### src/rtl/r7_mon_pkg.sv
// ---------------------------------------------------------------------------
// r7_mon_pkg
// Shared definitions for the r7 UART monitor: snapshot entry width, bytes per
// UART frame, the serializer state encoding and the frame byte selector.
// Optional build macro: R7_MON_PARITY_EN (adds the PARITY state).
// ---------------------------------------------------------------------------
package r7_mon_pkg;

    localparam int unsigned ENTRY_W         = 21;
    localparam int unsigned BYTES_PER_FRAME = 3;

`ifdef R7_MON_PARITY_EN
    typedef enum logic [2:0] {
        IDLE, START, DATA, PARITY, STOP
    } tx_state_t;
`else
    typedef enum logic [1:0] {
        IDLE, START, DATA, STOP
    } tx_state_t;
`endif

    // Snapshot layout is {pc[4:0], r7[15:0]}; frame order is pc, r7 high, r7 low.
    function automatic logic [7:0] frame_byte(input logic [ENTRY_W-1:0] entry,
                                              input logic [1:0]         idx);
        case (idx)
            2'd0:    frame_byte = {3'b000, entry[20:16]};
            2'd1:    frame_byte = entry[15:8];
            default: frame_byte = entry[7:0];
        endcase
    endfunction

endpackage

### src/rtl/r7_uart_monitor_sync_fifo.sv
// ---------------------------------------------------------------------------
// sync_fifo
// Single-clock circular-buffer FIFO with show-ahead read data.
// Ports:
//   clock, reset      rising-edge clock, synchronous active-high reset
//   i_push, i_din     write request / data (dropped when full unless popping)
//   i_pop             read request (caller never pops when empty)
//   o_dout            head entry
//   o_full, o_empty   status flags
//   o_count           entries held, 0..DEPTH
// DEPTH must be a power of 2 so the pointers wrap naturally.
// ---------------------------------------------------------------------------
module sync_fifo #(
    parameter int unsigned WIDTH = 8,
    parameter int unsigned DEPTH = 8
) (
    input  logic                       clock,
    input  logic                       reset,
    input  logic                       i_push,
    input  logic [WIDTH-1:0]           i_din,
    input  logic                       i_pop,
    output logic [WIDTH-1:0]           o_dout,
    output logic                       o_full,
    output logic                       o_empty,
    output logic [$clog2(DEPTH):0]     o_count
);

    localparam int unsigned AW = (DEPTH > 1) ? $clog2(DEPTH) : 1;
    localparam logic [AW:0] FULL_CNT = (AW+1)'(DEPTH);

    logic [WIDTH-1:0] r_mem [DEPTH];
    logic [AW-1:0]    r_wr_ptr;
    logic [AW-1:0]    r_rd_ptr;
    logic [AW:0]      r_count;
    logic             w_push_ok;
    logic             w_pop_ok;

    assign o_full    = (r_count == FULL_CNT);
    assign o_empty   = (r_count == '0);
    assign o_count   = r_count;
    assign o_dout    = r_mem[r_rd_ptr];

    // A simultaneous pop frees the slot, so a push into a full FIFO succeeds.
    assign w_push_ok = i_push && (!o_full || i_pop);
    assign w_pop_ok  = i_pop && !o_empty;

    always_ff @(posedge clock) begin
        if (w_push_ok) begin
            r_mem[r_wr_ptr] <= i_din;
        end
    end

    always_ff @(posedge clock) begin
        if (reset) begin
            r_wr_ptr <= '0;
            r_rd_ptr <= '0;
            r_count  <= '0;
        end else begin
            if (w_push_ok) r_wr_ptr <= r_wr_ptr + 1'b1;
            if (w_pop_ok)  r_rd_ptr <= r_rd_ptr + 1'b1;
            case ({w_push_ok, w_pop_ok})
                2'b10:   r_count <= r_count + 1'b1;
                2'b01:   r_count <= r_count - 1'b1;
                default: r_count <= r_count;
            endcase
        end
    end

endmodule

### src/rtl/r7_uart_monitor.sv
// ---------------------------------------------------------------------------
// r7_uart_monitor
// Observes the core's r7 register; on every value change a {pc, r7} snapshot
// is queued and later sent as a 3-byte UART frame (LSB first, idle high).
// Ports:
//   clock, reset   rising-edge clock, synchronous active-high reset
//   r7_data        core r7 value
//   pc_in          core PC
//   tx             UART line
//   busy           frame in progress
//   overflow       sticky: a snapshot was dropped on a full FIFO
//   fifo_count     snapshots queued
// Build macro R7_MON_PARITY_EN adds an even-parity bit per byte (8E1).
// ---------------------------------------------------------------------------
module r7_uart_monitor
    import r7_mon_pkg::*;
#(
    parameter int unsigned CLKS_PER_BIT = 868,
    parameter int unsigned DEPTH        = 8
) (
    input  logic                   clock,
    input  logic                   reset,
    input  logic [15:0]            r7_data,
    input  logic [4:0]             pc_in,
    output logic                   tx,
    output logic                   busy,
    output logic                   overflow,
    output logic [$clog2(DEPTH):0] fifo_count
);

    localparam int unsigned TW = (CLKS_PER_BIT > 1) ? $clog2(CLKS_PER_BIT) : 1;
    localparam logic [TW-1:0] BIT_LAST  = TW'(CLKS_PER_BIT - 1);
    localparam logic [1:0]    BYTE_LAST = 2'(BYTES_PER_FRAME - 1);

    tx_state_t          r_state;
    logic [15:0]        r_r7_prev;
    logic               r_overflow;
    logic               r_tx;
    logic               r_busy;
    logic [TW-1:0]      r_timer;
    logic [2:0]         r_bit_idx;
    logic [1:0]         r_byte_idx;
    logic [7:0]         r_shift;
    logic [ENTRY_W-1:0] r_hold;

    logic               w_push;
    logic               w_pop;
    logic               w_full;
    logic               w_empty;
    logic [ENTRY_W-1:0] w_head;
    logic               w_bit_end;

    assign w_push    = (r7_data != r_r7_prev);
    assign w_pop     = (r_state == IDLE) && !w_empty;
    assign w_bit_end = (r_timer == BIT_LAST);

    sync_fifo #(
        .WIDTH (ENTRY_W),
        .DEPTH (DEPTH)
    ) u_fifo (
        .clock   (clock),
        .reset   (reset),
        .i_push  (w_push),
        .i_din   ({pc_in, r7_data}),
        .i_pop   (w_pop),
        .o_dout  (w_head),
        .o_full  (w_full),
        .o_empty (w_empty),
        .o_count (fifo_count)
    );

    // r7_prev tracks every change, including ones whose push is dropped.
    always_ff @(posedge clock) begin
        if (reset) begin
            r_r7_prev  <= '0;
            r_overflow <= 1'b0;
        end else begin
            r_r7_prev <= r7_data;
            if (w_push && w_full && !w_pop) r_overflow <= 1'b1;
        end
    end

    // The shift register rotates rather than shifts so that after the 8 data
    // bits it holds the original byte again; ^r_shift is its parity throughout.
    always_ff @(posedge clock) begin
        if (reset) begin
            r_state    <= IDLE;
            r_tx       <= 1'b1;
            r_busy     <= 1'b0;
            r_timer    <= '0;
            r_bit_idx  <= '0;
            r_byte_idx <= '0;
            r_shift    <= '0;
            r_hold     <= '0;
        end else begin
            case (r_state)
                IDLE: begin
                    if (w_pop) begin
                        r_hold     <= w_head;
                        r_byte_idx <= 2'd0;
                        r_shift    <= frame_byte(w_head, 2'd0);
                        r_timer    <= '0;
                        r_tx       <= 1'b0;
                        r_busy     <= 1'b1;
                        r_state    <= START;
                    end
                end
                START: begin
                    if (w_bit_end) begin
                        r_timer   <= '0;
                        r_bit_idx <= '0;
                        r_tx      <= r_shift[0];
                        r_state   <= DATA;
                    end else begin
                        r_timer <= r_timer + 1'b1;
                    end
                end
                DATA: begin
                    if (w_bit_end) begin
                        r_timer <= '0;
                        r_shift <= {r_shift[0], r_shift[7:1]};
                        if (r_bit_idx == 3'd7) begin
`ifdef R7_MON_PARITY_EN
                            r_tx    <= ^r_shift;
                            r_state <= PARITY;
`else
                            r_tx    <= 1'b1;
                            r_state <= STOP;
`endif
                        end else begin
                            r_bit_idx <= r_bit_idx + 1'b1;
                            r_tx      <= r_shift[1];
                        end
                    end else begin
                        r_timer <= r_timer + 1'b1;
                    end
                end
`ifdef R7_MON_PARITY_EN
                PARITY: begin
                    if (w_bit_end) begin
                        r_timer <= '0;
                        r_tx    <= 1'b1;
                        r_state <= STOP;
                    end else begin
                        r_timer <= r_timer + 1'b1;
                    end
                end
`endif
                STOP: begin
                    if (w_bit_end) begin
                        r_timer <= '0;
                        if (r_byte_idx != BYTE_LAST) begin
                            r_byte_idx <= r_byte_idx + 1'b1;
                            r_shift    <= frame_byte(r_hold, r_byte_idx + 2'd1);
                            r_tx       <= 1'b0;
                            r_state    <= START;
                        end else begin
                            r_busy  <= 1'b0;
                            r_state <= IDLE;
                        end
                    end else begin
                        r_timer <= r_timer + 1'b1;
                    end
                end
                default: begin
                    r_tx    <= 1'b1;
                    r_busy  <= 1'b0;
                    r_timer <= '0;
                    r_state <= IDLE;
                end
            endcase
        end
    end

    assign tx       = r_tx;
    assign busy     = r_busy;
    assign overflow = r_overflow;

endmodule
### config.mk
export PLATFORM = ihp-sg13g2
export DESIGN_NAME = r7_uart_monitor
export DESIGN_NICKNAME = d
export VERILOG_FILES = /design/src/rtl/r7_mon_pkg.sv /design/src/rtl/r7_uart_monitor_sync_fifo.sv /design/src/rtl/r7_uart_monitor.sv
export SDC_FILE = /design/constraint.sdc
export NUM_CORES = 1
export LEC_CHECK = 0
export BUFFER_PORTS_ARGS = -buffer_cell sg13g2_buf_2
export CORE_MARGIN = 20
export CORE_UTILIZATION = 66
export DETAILED_ROUTE_END_ITERATION = 10
export PLACE_DENSITY = 0.88
export SYNTH_ARGS = -nofsm -noshare
export SYNTH_HDL_FRONTEND = slang
export SYNTH_HIERARCHICAL = 1
export SYNTH_SLANG_ARGS = --single-unit
### constraint.sdc
create_clock -name clock -period 4 [get_ports clock]
set_input_delay 0.8 -clock clock [delete_from_list [all_inputs] [get_ports clock]]
set_output_delay 0.8 -clock clock [all_outputs]
set_load 0.01 [all_outputs]
==> metrics.md, run 1 <==
| Metric | Value |
|---|---|
| Die H | 221 um |
| First-pass GRT wire length | 55500 um |
| Wirelength per Cell | 28.7 um |
| Clock slew at reported path FFs | 0.02 ns |
| Post-synthesis sequential area ratio | 55.9% |
| Cell Count, Final, Fillers Out | 1219 |
| Total power | 7.96 mW |
| CP arrival | 3.06 ns |
| Post-Place Setup Slack | 0.874 ns |
| Final instance area | 0.0248 sq mm |
| Min-Delay Path Class | flip-flop to flip-flop |
| Yosys cell types | 42 |
| Setup TNS | 0 ns |
| Hold Path Origin | overflow |
| # Post-CTS Setup Buffers | 0 |
| Global route overflow | 0 |
| Buf+Inv Stages, Crit Path | 4 |
| Synthesized flop and latch total | 246 |
| RR Startpoint | u_fifo/o_count[1] |
| Synthesized area per cell | 23.7 sq um |
| # rows | 47 |
| Hold Slack | 0.297 ns |
| Kind of critical path | primary input to flip-flop |
| Max-Cap Viols | 0 |
| Tmin final | 2.90 ns |
| Core Region | 0.0321 sq mm |
| Largest net degree at the start of global routing | 9 |
| Number of fill cells | 1154 |
| CTS-repair resized insts | 0 |
| Placed instance area | 0.0231 sq mm |
| Clk sinks | 246 |
| Hold buffers post-CTS | 0 |
| Port bufs | 29 |
| RSZ-0062 raised after global routing | no |
| Final worst path period share | 72.4% |
| Num CTS Buffers | 40 |
| # IOs | 30 |
| Cell area power density | 321 mW/mm^2 |
| Core Util, Final | 77.2% |
| Critical-path top delay cell | nand4_1 |
| Most common cell on crit path | buf_1 |
| Final setup violating endpoints | 0 |
| DR vias/cell | 6.08 |
| First-pass DRT Iterations | 4 |
| Register Area | 0.0121 sq mm |
| Final Hold Vio Count | 0 |
| Die area | 0.0487 sq mm |
| Antenna cells | 0 |
| Most frequent cells in the layout | dfrbpq_1 (246), tiehi (246), mux2_1 (193) |
| CTS HTree Levels | 3 |
| Endpoint class of the critical path | flip-flop |
| GPL Wtd Cong | 0.477 |
| Residual DRC count | 0 |
| Clk_skew | 0.00721 ns |
| Bufs on Longest Clock Path | 3 |
| Cells after Synth | 908 |
| Area delta synth->final | 14.9% |
| Max VDD drop | 0.00425 V |
| Least-Margin Pin Slew | 0.711 ns |
| CP Max Fanout | 8 |
| Post-Place Cells | 1177 |
| Max-fanout violation count | 0 |
| Critical Path, Cell by Cell | buf_2 > xor2_1 > nor4_1 > nand4_1 > buf_1 > nand3_1 > a21oi_2 > nor2b_2 > buf_1 > buf_1 > mux2_1 |
| Synthesized area | 0.0216 sq mm |
| CP delay by family, top | simple AND/OR/NAND/NOR gates |
| Final worst slack | 1.10 ns |
| Antenna violations before repair | 0 |
| Starting DRT DRC Count | 352 |
| Max incr delay on CP | 0.48 ns |
| Gr usage total | 9.71% |
| Die W | 221 um |
| Leakage power | 641 nW |
| CTS root buf | buf_8 |
| Required time of the critical path | 4.16 ns |
| Area of the multi-input gates | 0.00830 sq mm |
| Status | completed |
| N_taps | 0 |
| Relative slew slack | 71.6% |
| Half-perimeter wire length after placement | 25300 um |
| Slew Viols, Final | 0 |
| Startpoint types | primary input |
| Syn. warnings | 4 |
| Fraction of layout cells with a size suffix above 1 | 7.79% |
| Vias post-DR | 7409 |
| Clk Latency, worst-skew pair | 0.29 ns |
| Routed WL | 35000 um |
| Antenna-violating nets left | 0 |
| Net count, final | 1242 |
| Starting Density | 67.2% |
| CTS tree | done |
| Max Clock Freq | 0.345 GHz |
| Vias in the first global route | 8000 |
| CP startpoint | r7_data[8] |
[path summary, 6_finish.rpt]
kind	slack (ns)	cells after the start	endpoint
setup / recovery	1.10	11	u_fifo/r_mem[3][4]
hold / removal	0.30	2	overflow
setup reg to reg	1.44	10	u_fifo/r_mem[1][12]
hold reg to reg	0.30	2	overflow
[report_power, final]
group          total [mW]  switching [mW]  internal, mW
Sequential           4.56           0.285          4.28
Clock                2.02           0.693          1.33
Combinational        1.37           0.662         0.710
[layer usage]
metal	part of all wire [%]	vias to the layer above	track usage [%]	routed length [um]
Metal5	0	-	0	0
Metal4	2.1	0	0	738
Metal3	42	143	14.7	14800
Metal2	56	3402	25.3	19400
Metal1	-	3864	-	-
[cells in the mapped netlist]
cell      count  share of area, %
dfrbpq_1    246                56
mux2_1      193                16
a21oi_1      59               2.5
nand2_1      55               1.9
buf_1        44               1.5
mux4_1       42               7.4
nor2_1       28              0.94
o21ai_1      28               1.2
nor2b_1      21              0.88
buf_8        19               2.1
xor2_1       18               1.2
buf_2        16              0.67
inv_1        15              0.38
nand3_1      15              0.63
a221oi_1     12              0.81
nor3_1        8              0.34
nor4_1        8              0.40
nand3b_1      7              0.41
xnor2_1       7              0.47
a22oi_1       6              0.30
and2_1        6              0.25
nor3_2        6              0.45
a21oi_2       5              0.34
nand2b_1      5              0.21
nand4_1       5              0.25
or2_1         4              0.17
a21o_1        3              0.18
and4_1        3              0.20
buf_16        3              0.63
buf_4         3              0.20
nand2_2       3              0.15
or3_1         3              0.18
nor2b_2       2              0.12
tiehi         2             0.067
a21o_2        1             0.067
and2_2        1             0.051
inv_2         1             0.034
inv_4         1             0.051
nor2_2        1             0.051
nor4_2        1              0.10
or3_2         1             0.067
or4_1         1             0.067
[kinds of logic after synthesis]
kind of cell / Yosys count / share of synthesized area [%]
DFF: 246 / 55.9
muxes: 235 / 23.7
and+or+nand+nor: 184 / 7.79
AOI/OAI and AO/OA: 114 / 5.35
buffers and inverters: 102 / 5.53
xor gates and xnor gates: 25 / 1.68
other: 2 / 0.0673
[final cells by class]
type / count / share of cell area [%]
Clock buffer: 41 / 6.72
Timing Repair Buffer: 110 / 3.47
Inverter: 17 / 0.403
Sequential cell: 246 / 48.7
Clock inverter: 1 / 0.0293
Tie cell: 246 / 7.21
Multi-Input combinational cell: 558 / 33.5
[registers in the layout (all words and copies together), names as in the netlist, named ones only]
signal	cells
r_timer	10
r_byte_idx	2
busy	1
r_r7_prev	16
u_fifo/o_count	4
r_state	2
r_hold	21
r_shift	8
u_fifo/r_rd_ptr	3
tx	1
r_bit_idx	3
overflow	1
u_fifo/r_mem	168
u_fifo/r_wr_ptr	3
[worst min-delay path, stage by stage (launching register included)]
cell      delay (ns)
dfrbpq_1        0.18
inv_1           0.03
a21oi_1         0.05
Note: power is estimated with default switching activity, not from simulation.
==> run 2: changes to the inputs <==
--- a/config.mk
+++ b/config.mk
@@ -7,9 +7,9 @@
 export LEC_CHECK = 0
 export BUFFER_PORTS_ARGS = -buffer_cell sg13g2_buf_2
 export CORE_MARGIN = 20
-export CORE_UTILIZATION = 66
+export CORE_UTILIZATION = 61
 export DETAILED_ROUTE_END_ITERATION = 10
-export PLACE_DENSITY = 0.88
+export PLACE_DENSITY = 0.82
 export SYNTH_ARGS = -nofsm -noshare
 export SYNTH_HDL_FRONTEND = slang
 export SYNTH_HIERARCHICAL = 1
==> constraint.sdc (replaced) <==
create_clock -name clock -period 3 [get_ports clock]
set_input_delay 0.6 -clock clock [delete_from_list [all_inputs] [get_ports clock]]
set_output_delay 0.6 -clock clock [all_outputs]
set_load 0.01 [all_outputs]
==> metrics.md, run 2 (synthesis gave the netlist of run 1 again) <==
| Metric | Value |
|---|---|
| CTS-repair resized insts | 0 (unchanged) |
| Clk Latency, worst-skew pair | 0.30 ns (was 0.29 ns) |
| Status | completed (unchanged) |
| Clk_skew | 0.0115 ns (was 0.00721 ns) |
| CTS root buf | buf_8 (unchanged) |
| Max VDD drop | 0.00760 V (was 0.00425 V) |
| Clk sinks | 246 (unchanged) |
| Leakage power | 796 nW (was 641 nW) |
| Comb power frac | 17.1% (was 17.2%) |
| Net count, final | 1252 (was 1242) |
| Clock slew at reported path FFs | 0.02 ns (about the same) |
| Relative slew slack | 74.6% (was 71.6%) |
| Area delta synth->final | 15.2% (was 14.9%) |
| Starting Density | 62.0% (was 67.2%) |
| Final worst path period share | 74.4% |
| Max-Cap Viols | 0 (unchanged) |
| Tmin final | 2.23 ns |
| CP arrival | 2.40 ns (was 3.06 ns) |
| Antenna cells | 0 (unchanged) |
| P_int | 8.42 mW (was 6.31 mW) |
| Die W | 228 um (was 221 um) |
| Max FFs per register | 168 (unchanged) |
| Endpoint class of the critical path | flip-flop (unchanged) |
| Largest regs | u_fifo/r_mem: 168 flops, r_hold: 21 flops, r_r7_prev: 16 flops (unchanged) |
| N_taps | 0 (unchanged) |
| Largest net degree at the start of global routing | 9 (unchanged) |
| Residual DRC count | 0 (unchanged) |
| Metal2 wire length | 18600 um (was 19400 um) |
| # IOs | 30 (unchanged) |
| First-pass GRT wire length | 54100 um (was 55500 um) |
| Metal4 WL | 842 um (was 738 um) |
| Max Clock Freq | 0.448 GHz |
| Number of fill cells | 1417 (was 1154) |
| Final Hold Vio Count | 0 (unchanged) |
| Max-fanout violation count | 0 (unchanged) |
| Area of the multi-input gates | 0.00830 sq mm (unchanged) |
| Antenna-violating nets left | 0 (unchanged) |
| Hold buffers post-CTS | 0 (unchanged) |
| Reported net switching power | 2.19 mW (was 1.64 mW) |
| Wirelength per Cell | 28.0 um (was 28.7 um) |
| Required time of the critical path | 3.17 ns (was 4.16 ns) |
| Startpoint types | flip-flop (was primary input) |
| CTS HTree Levels | 3 (unchanged) |
| Min-Delay Path Class | flip-flop to flip-flop (unchanged) |
| Metal3 wire length | 14900 um (was 14800 um) |
| First-pass DRT Iterations | 5 (was 4) |
| Uppermost layer routed | Metal4 (unchanged) |
| Port bufs | 29 (unchanged) |
| Slew Viols, Final | 0 (unchanged) |
| DR vias/cell | 5.98 (was 6.08) |
| Most frequent cells in the layout | dfrbpq_1 (246), tiehi (246), mux2_1 (193) (unchanged) |
| Clock group share of total power | 25.6% (was 25.4%) |
| Bufs on Longest Clock Path | 3 (unchanged) |
| GPL Wtd Cong | 0.481 (was 0.477) |
| Antenna violations before repair | 0 (unchanged) |
| Sw frac | 20.6% (about the same) |
| Core Region | 0.0348 sq mm (was 0.0321 sq mm) |
| Least-Margin Pin Slew | 0.636 ns (was 0.711 ns) |
| # Post-CTS Setup Buffers | 0 (unchanged) |
| Fraction of layout cells with a size suffix above 1 | 8.06% (was 7.79%) |
| Final setup violating endpoints | 0 (unchanged) |
| Starting DRT DRC Count | 357 (was 352) |
| Kind of critical path | flip-flop to flip-flop (was primary input to flip-flop) |
| Routed WL | 34400 um (was 35000 um) |
| Cell area power density | 427 mW/mm^2 (was 321 mW/mm^2) |
| Vias in the first global route | 7827 (was 8000) |
| Num CTS Buffers | 40 (unchanged) |
| CTS tree | done (unchanged) |
| Sequential power share | 57.3% (was 57.4%) |
| # rows | 49 (was 47) |
| Core Util, Final | 71.4% (was 77.2%) |
| Vias post-DR | 7346 (was 7409) |
| Biggest register | u_fifo/r_mem (unchanged) |
| Gr usage total | 8.93% (was 9.71%) |
| Die H | 228 um (was 221 um) |
| Register Area | 0.0121 sq mm (unchanged) |
| Setup TNS | 0 ns (unchanged) |
| Global route overflow | 0 (unchanged) |
| Half-perimeter wire length after placement | 25500 um (was 25300 um) |
| CP Max Fanout | 8 (unchanged) |
| Die area | 0.0520 sq mm (was 0.0487 sq mm) |
| RSZ-0062 raised after global routing | no (unchanged) |
[run 2: changes by cell type in the layout (fill, tap and decap cells not counted)]
cell	delta
buf_4	-1
buf_1	+6
buf_2	+5
[run 2: final cells by class]
type | instances | share of cell area [%]
repair buffers | 120 | 3.75
inverters | 17 | 0.402
flip-flops and latches | 246 | 48.5
clock buffers | 41 | 6.70
clock inverters | 1 | 0.0292
multi-input cells | 558 | 33.4
tie cells | 246 | 7.19
[run 2: final timing paths]
path         slack (ns)               from  cells past startpoint            endpoint
max                0.77  u_fifo/o_count[1]                     10  u_fifo/r_mem[2][8]
min                0.28           overflow                      2            overflow
max reg2reg        0.77  u_fifo/o_count[1]                     10  u_fifo/r_mem[2][8]
min reg2reg        0.28           overflow                      2            overflow
[run 2: worst max-delay path, cell delays in order (launching register included)]
cell and delay [ns]:
dfrbpq_1 0.26, nor4_1 0.09, buf_1 0.15, inv_1 0.09, nand2_2 0.15, inv_4 0.08, nor2b_2 0.09, and2_2 0.13
nor4_2 0.52, buf_1 0.33, mux2_1 0.21
[run 2: routing by layer]
metal	vias up	GRT usage (%)
Metal1	3884	-
Metal3	138	13.8
Metal5	-	0
Metal2	3324	22.9
Metal4	0	0
[run 2: per-stage QoR]
stage | cells | power [mW] | instance area (sq um) | hold slack (ns) | worst slack [ns]
finish | 1229 | 10.6 | 24800 | 0.285 | 0.767
global placement | 1187 | 7.84 | 23200 | 0.280 | 0.469
CTS | 1229 | 10.6 | 24800 | 0.290 | 0.734
global route | 1229 | 11.0 | 24800 | 0.311 | 0.562
detailed placement | 1187 | 7.91 | 23200 | 0.283 | 0.427
floorplan | 1152 | 7.48 | 23300 | 0.277 | 1.20
[run 2: power groups by stage]
stage / clock [mW] / combinational (mW) / sequential, mW
5_1_grt: 2.83 / 2.00 / 6.15
2_1_floorplan: 0 / 1.53 / 5.94
4_1_cts: 2.72 / 1.82 / 6.08
3_5_place_dp: 0 / 1.80 / 6.11
6_report: 2.71 / 1.82 / 6.07
3_3_place_gp: 0 / 1.76 / 6.08
==> run 3: changes to the inputs <==
--- a/config.mk
+++ b/config.mk
@@ -7,9 +7,9 @@
 export LEC_CHECK = 0
 export BUFFER_PORTS_ARGS = -buffer_cell sg13g2_buf_2
 export CORE_MARGIN = 20
-export CORE_UTILIZATION = 61
+export CORE_UTILIZATION = 55
 export DETAILED_ROUTE_END_ITERATION = 10
-export PLACE_DENSITY = 0.82
+export PLACE_DENSITY = 0.78
 export SYNTH_ARGS = -nofsm -noshare
 export SYNTH_HDL_FRONTEND = slang
 export SYNTH_HIERARCHICAL = 1
==> constraint.sdc (replaced) <==
create_clock -name clock -period 1.92 [get_ports clock]
set_input_delay 0.384 -clock clock [delete_from_list [all_inputs] [get_ports clock]]
set_output_delay 0.384 -clock clock [all_outputs]
set_load 0.01 [all_outputs]
==> metrics.md, run 3 (synthesis gave the netlist of run 1 again) <==
| Metric | Value |
|---|---|
| CTS tree | done (unchanged) |
| Die area | 0.0566 sq mm (was 0.0520 sq mm) |
| Leakage power | 973 nW (was 796 nW) |
| Status | completed (unchanged) |
| Max-Cap Viols | 0 (unchanged) |
| CTS root buf | buf_8 (unchanged) |
| Gr usage total | 8.21% (was 8.93%) |
| Area delta synth->final | 18.7% (was 15.2%) |
| Wirelength per Cell | 27.9 um (was 28.0 um) |
| Hold Slack | 0.260 ns (was 0.285 ns) |
| Routed WL | 35000 um (was 34400 um) |
| Die H | 238 um (was 228 um) |
| Clk Latency, worst-skew pair | 0.29 ns (was 0.30 ns) |
| Clk sinks | 246 (unchanged) |
| CTS-repair resized insts | 0 (unchanged) |
| Post-Place Cells | 1212 (was 1187) |
| Register Area | 0.0121 sq mm (unchanged) |
| N_taps | 0 (unchanged) |
| Slew Viols, Final | 0 (unchanged) |
| R2r worst-path depth | 9 (was 10) |
| Most frequent cells in the layout | dfrbpq_1 (246), tiehi (246), mux2_1 (193) (unchanged) |
| Setup TNS | 0 ns (unchanged) |
| Hold buffers post-CTS | 0 (unchanged) |
| GPL Wtd Cong | 0.485 (was 0.481) |
| Net count, final | 1277 (was 1252) |
| Port bufs | 29 (unchanged) |
| Final worst path period share | 90.0% (was 74.4%) |
| Post-Place Setup Slack | -0.0841 ns (was 0.427 ns) |
| Clk_skew | 0.00696 ns (was 0.0115 ns) |
| Starting DRT DRC Count | 341 (was 357) |
| Relative slew slack | 79.7% (was 74.6%) |
| Bufs on Longest Clock Path | 3 (unchanged) |
| First-pass GRT wire length | 55100 um (was 54100 um) |
| CP Max Fanout | 7 (was 8) |
| Die W | 238 um (was 228 um) |
| Fraction of layout cells with a size suffix above 1 | 10.7% (was 8.06%) |
| CP arrival | 1.90 ns (was 2.40 ns) |
| # rows | 51 (was 49) |
| Max VDD drop | 0.00905 V (was 0.00760 V) |
| # Post-CTS Setup Buffers | 0 (unchanged) |
| Number of fill cells | 1653 (was 1417) |
| Max FFs per register | 168 (unchanged) |
| Antenna cells | 0 (unchanged) |
| Kind of critical path | flip-flop to flip-flop (unchanged) |
| Tmin final | 1.73 ns (was 2.23 ns) |
| DR vias/cell | 5.86 (was 5.98) |
| Largest regs | u_fifo/r_mem: 168 flops, r_hold: 21 flops, r_r7_prev: 16 flops (unchanged) |
| RSZ-0062 raised after global routing | no (unchanged) |
| # IOs | 30 (unchanged) |
| Residual DRC count | 0 (unchanged) |
| Final setup violating endpoints | 0 (unchanged) |
| Clock slew at reported path FFs | 0.02 ns (about the same) |
| Global route overflow | 0 (unchanged) |
| Area of the multi-input gates | 0.00830 sq mm (unchanged) |
| Vias in the first global route | 7959 (was 7827) |
| Cell area power density | 650 mW/mm^2 (was 427 mW/mm^2) |
| Cell Count, Final, Fillers Out | 1254 (was 1229) |
| Final Hold Vio Count | 0 (unchanged) |
| Max Clock Freq | 0.579 GHz (was 0.448 GHz) |
| Antenna-violating nets left | 0 (unchanged) |
| Min-Delay Path Class | primary input to flip-flop (was flip-flop to flip-flop) |
| Half-perimeter wire length after placement | 26100 um (was 25500 um) |
| Starting Density | 56.5% (was 62.0%) |
| First-pass DRT Iterations | 4 (was 5) |
| CTS HTree Levels | 3 (unchanged) |
| Core Region | 0.0381 sq mm (was 0.0348 sq mm) |
| Vias post-DR | 7346 (unchanged) |
| Biggest register | u_fifo/r_mem (unchanged) |
| Startpoint types | flip-flop (unchanged) |
| Num CTS Buffers | 40 (unchanged) |
| Final worst slack | 0.192 ns (was 0.767 ns) |
| Max-fanout violation count | 0 (unchanged) |
| Worst Hold Path Cells | 2 (unchanged) |
| Least-Margin Pin Slew | 0.510 ns (was 0.636 ns) |
| Required time of the critical path | 2.09 ns (was 3.17 ns) |
| Largest net degree at the start of global routing | 9 (unchanged) |
| Endpoint class of the critical path | flip-flop (unchanged) |
| Antenna violations before repair | 0 (unchanged) |
## run 3: cell count changes in the layout (fill, tap and decap cells not counted)
cell    change
buf_1      -10
buf_16      +6
buf_2       +5
buf_4       +6
buf_8      +18
## run 3: area by class of cell
type / count / share of cell area [%]
Timing Repair Buffer: 145 / 6.60
Sequential cell: 246 / 47.1
Multi-Input combinational cell: 558 / 32.4
Clock buffer: 41 / 6.50
Inverter: 17 / 0.390
Tie cell: 246 / 6.98
Clock inverter: 1 / 0.0284
## run 3: critical path: stages (launching register included)
cell and delay, ns:
dfrbpq_1 0.17, xor2_1 0.20, nor4_1 0.12, nand4_1 0.11
buf_4 0.14, nand3b_1 0.10, buf_1 0.09, nor3_2 0.28
buf_2 0.21, mux2_1 0.18
## run 3: final timing paths
check / start / endpoint / slack (ns)
setup / recovery: r_r7_prev[3] / u_fifo/r_mem[5][4] / 0.19
hold / removal: r7_data[4] / r_r7_prev[4] / 0.26
setup reg to reg: r_r7_prev[3] / u_fifo/r_mem[5][4] / 0.19
hold reg to reg: r_hold[0] / r_hold[0] / 0.30
## run 3: power breakdown
part | switching [mW] | internal, mW
Sequential | 0.557 | 8.91
Clock | 1.45 | 2.76
Combinational | 1.39 | 1.57
## run 3: stage by stage
stage	utilization [%]	power (mW)	cell area, sq um
after detailed placement	62.7	12.5	23900
after global routing	67.1	17.3	25600
after CTS	67.1	16.7	25600
after global placement	62.7	12.3	23900
after floorplan	-	11.7	23300
final	67.1	16.6	25600
## run 3: metal layers
metal   part of all wire [%]  vias up  track usage (%)  wire, um
Metal1                     -     3936                -         -
Metal3                    43      109             12.7     15100
Metal2                    54     3301             20.8     18900
Metal5                     0        -                0         0
Metal4                   3.0        0            0.229      1050
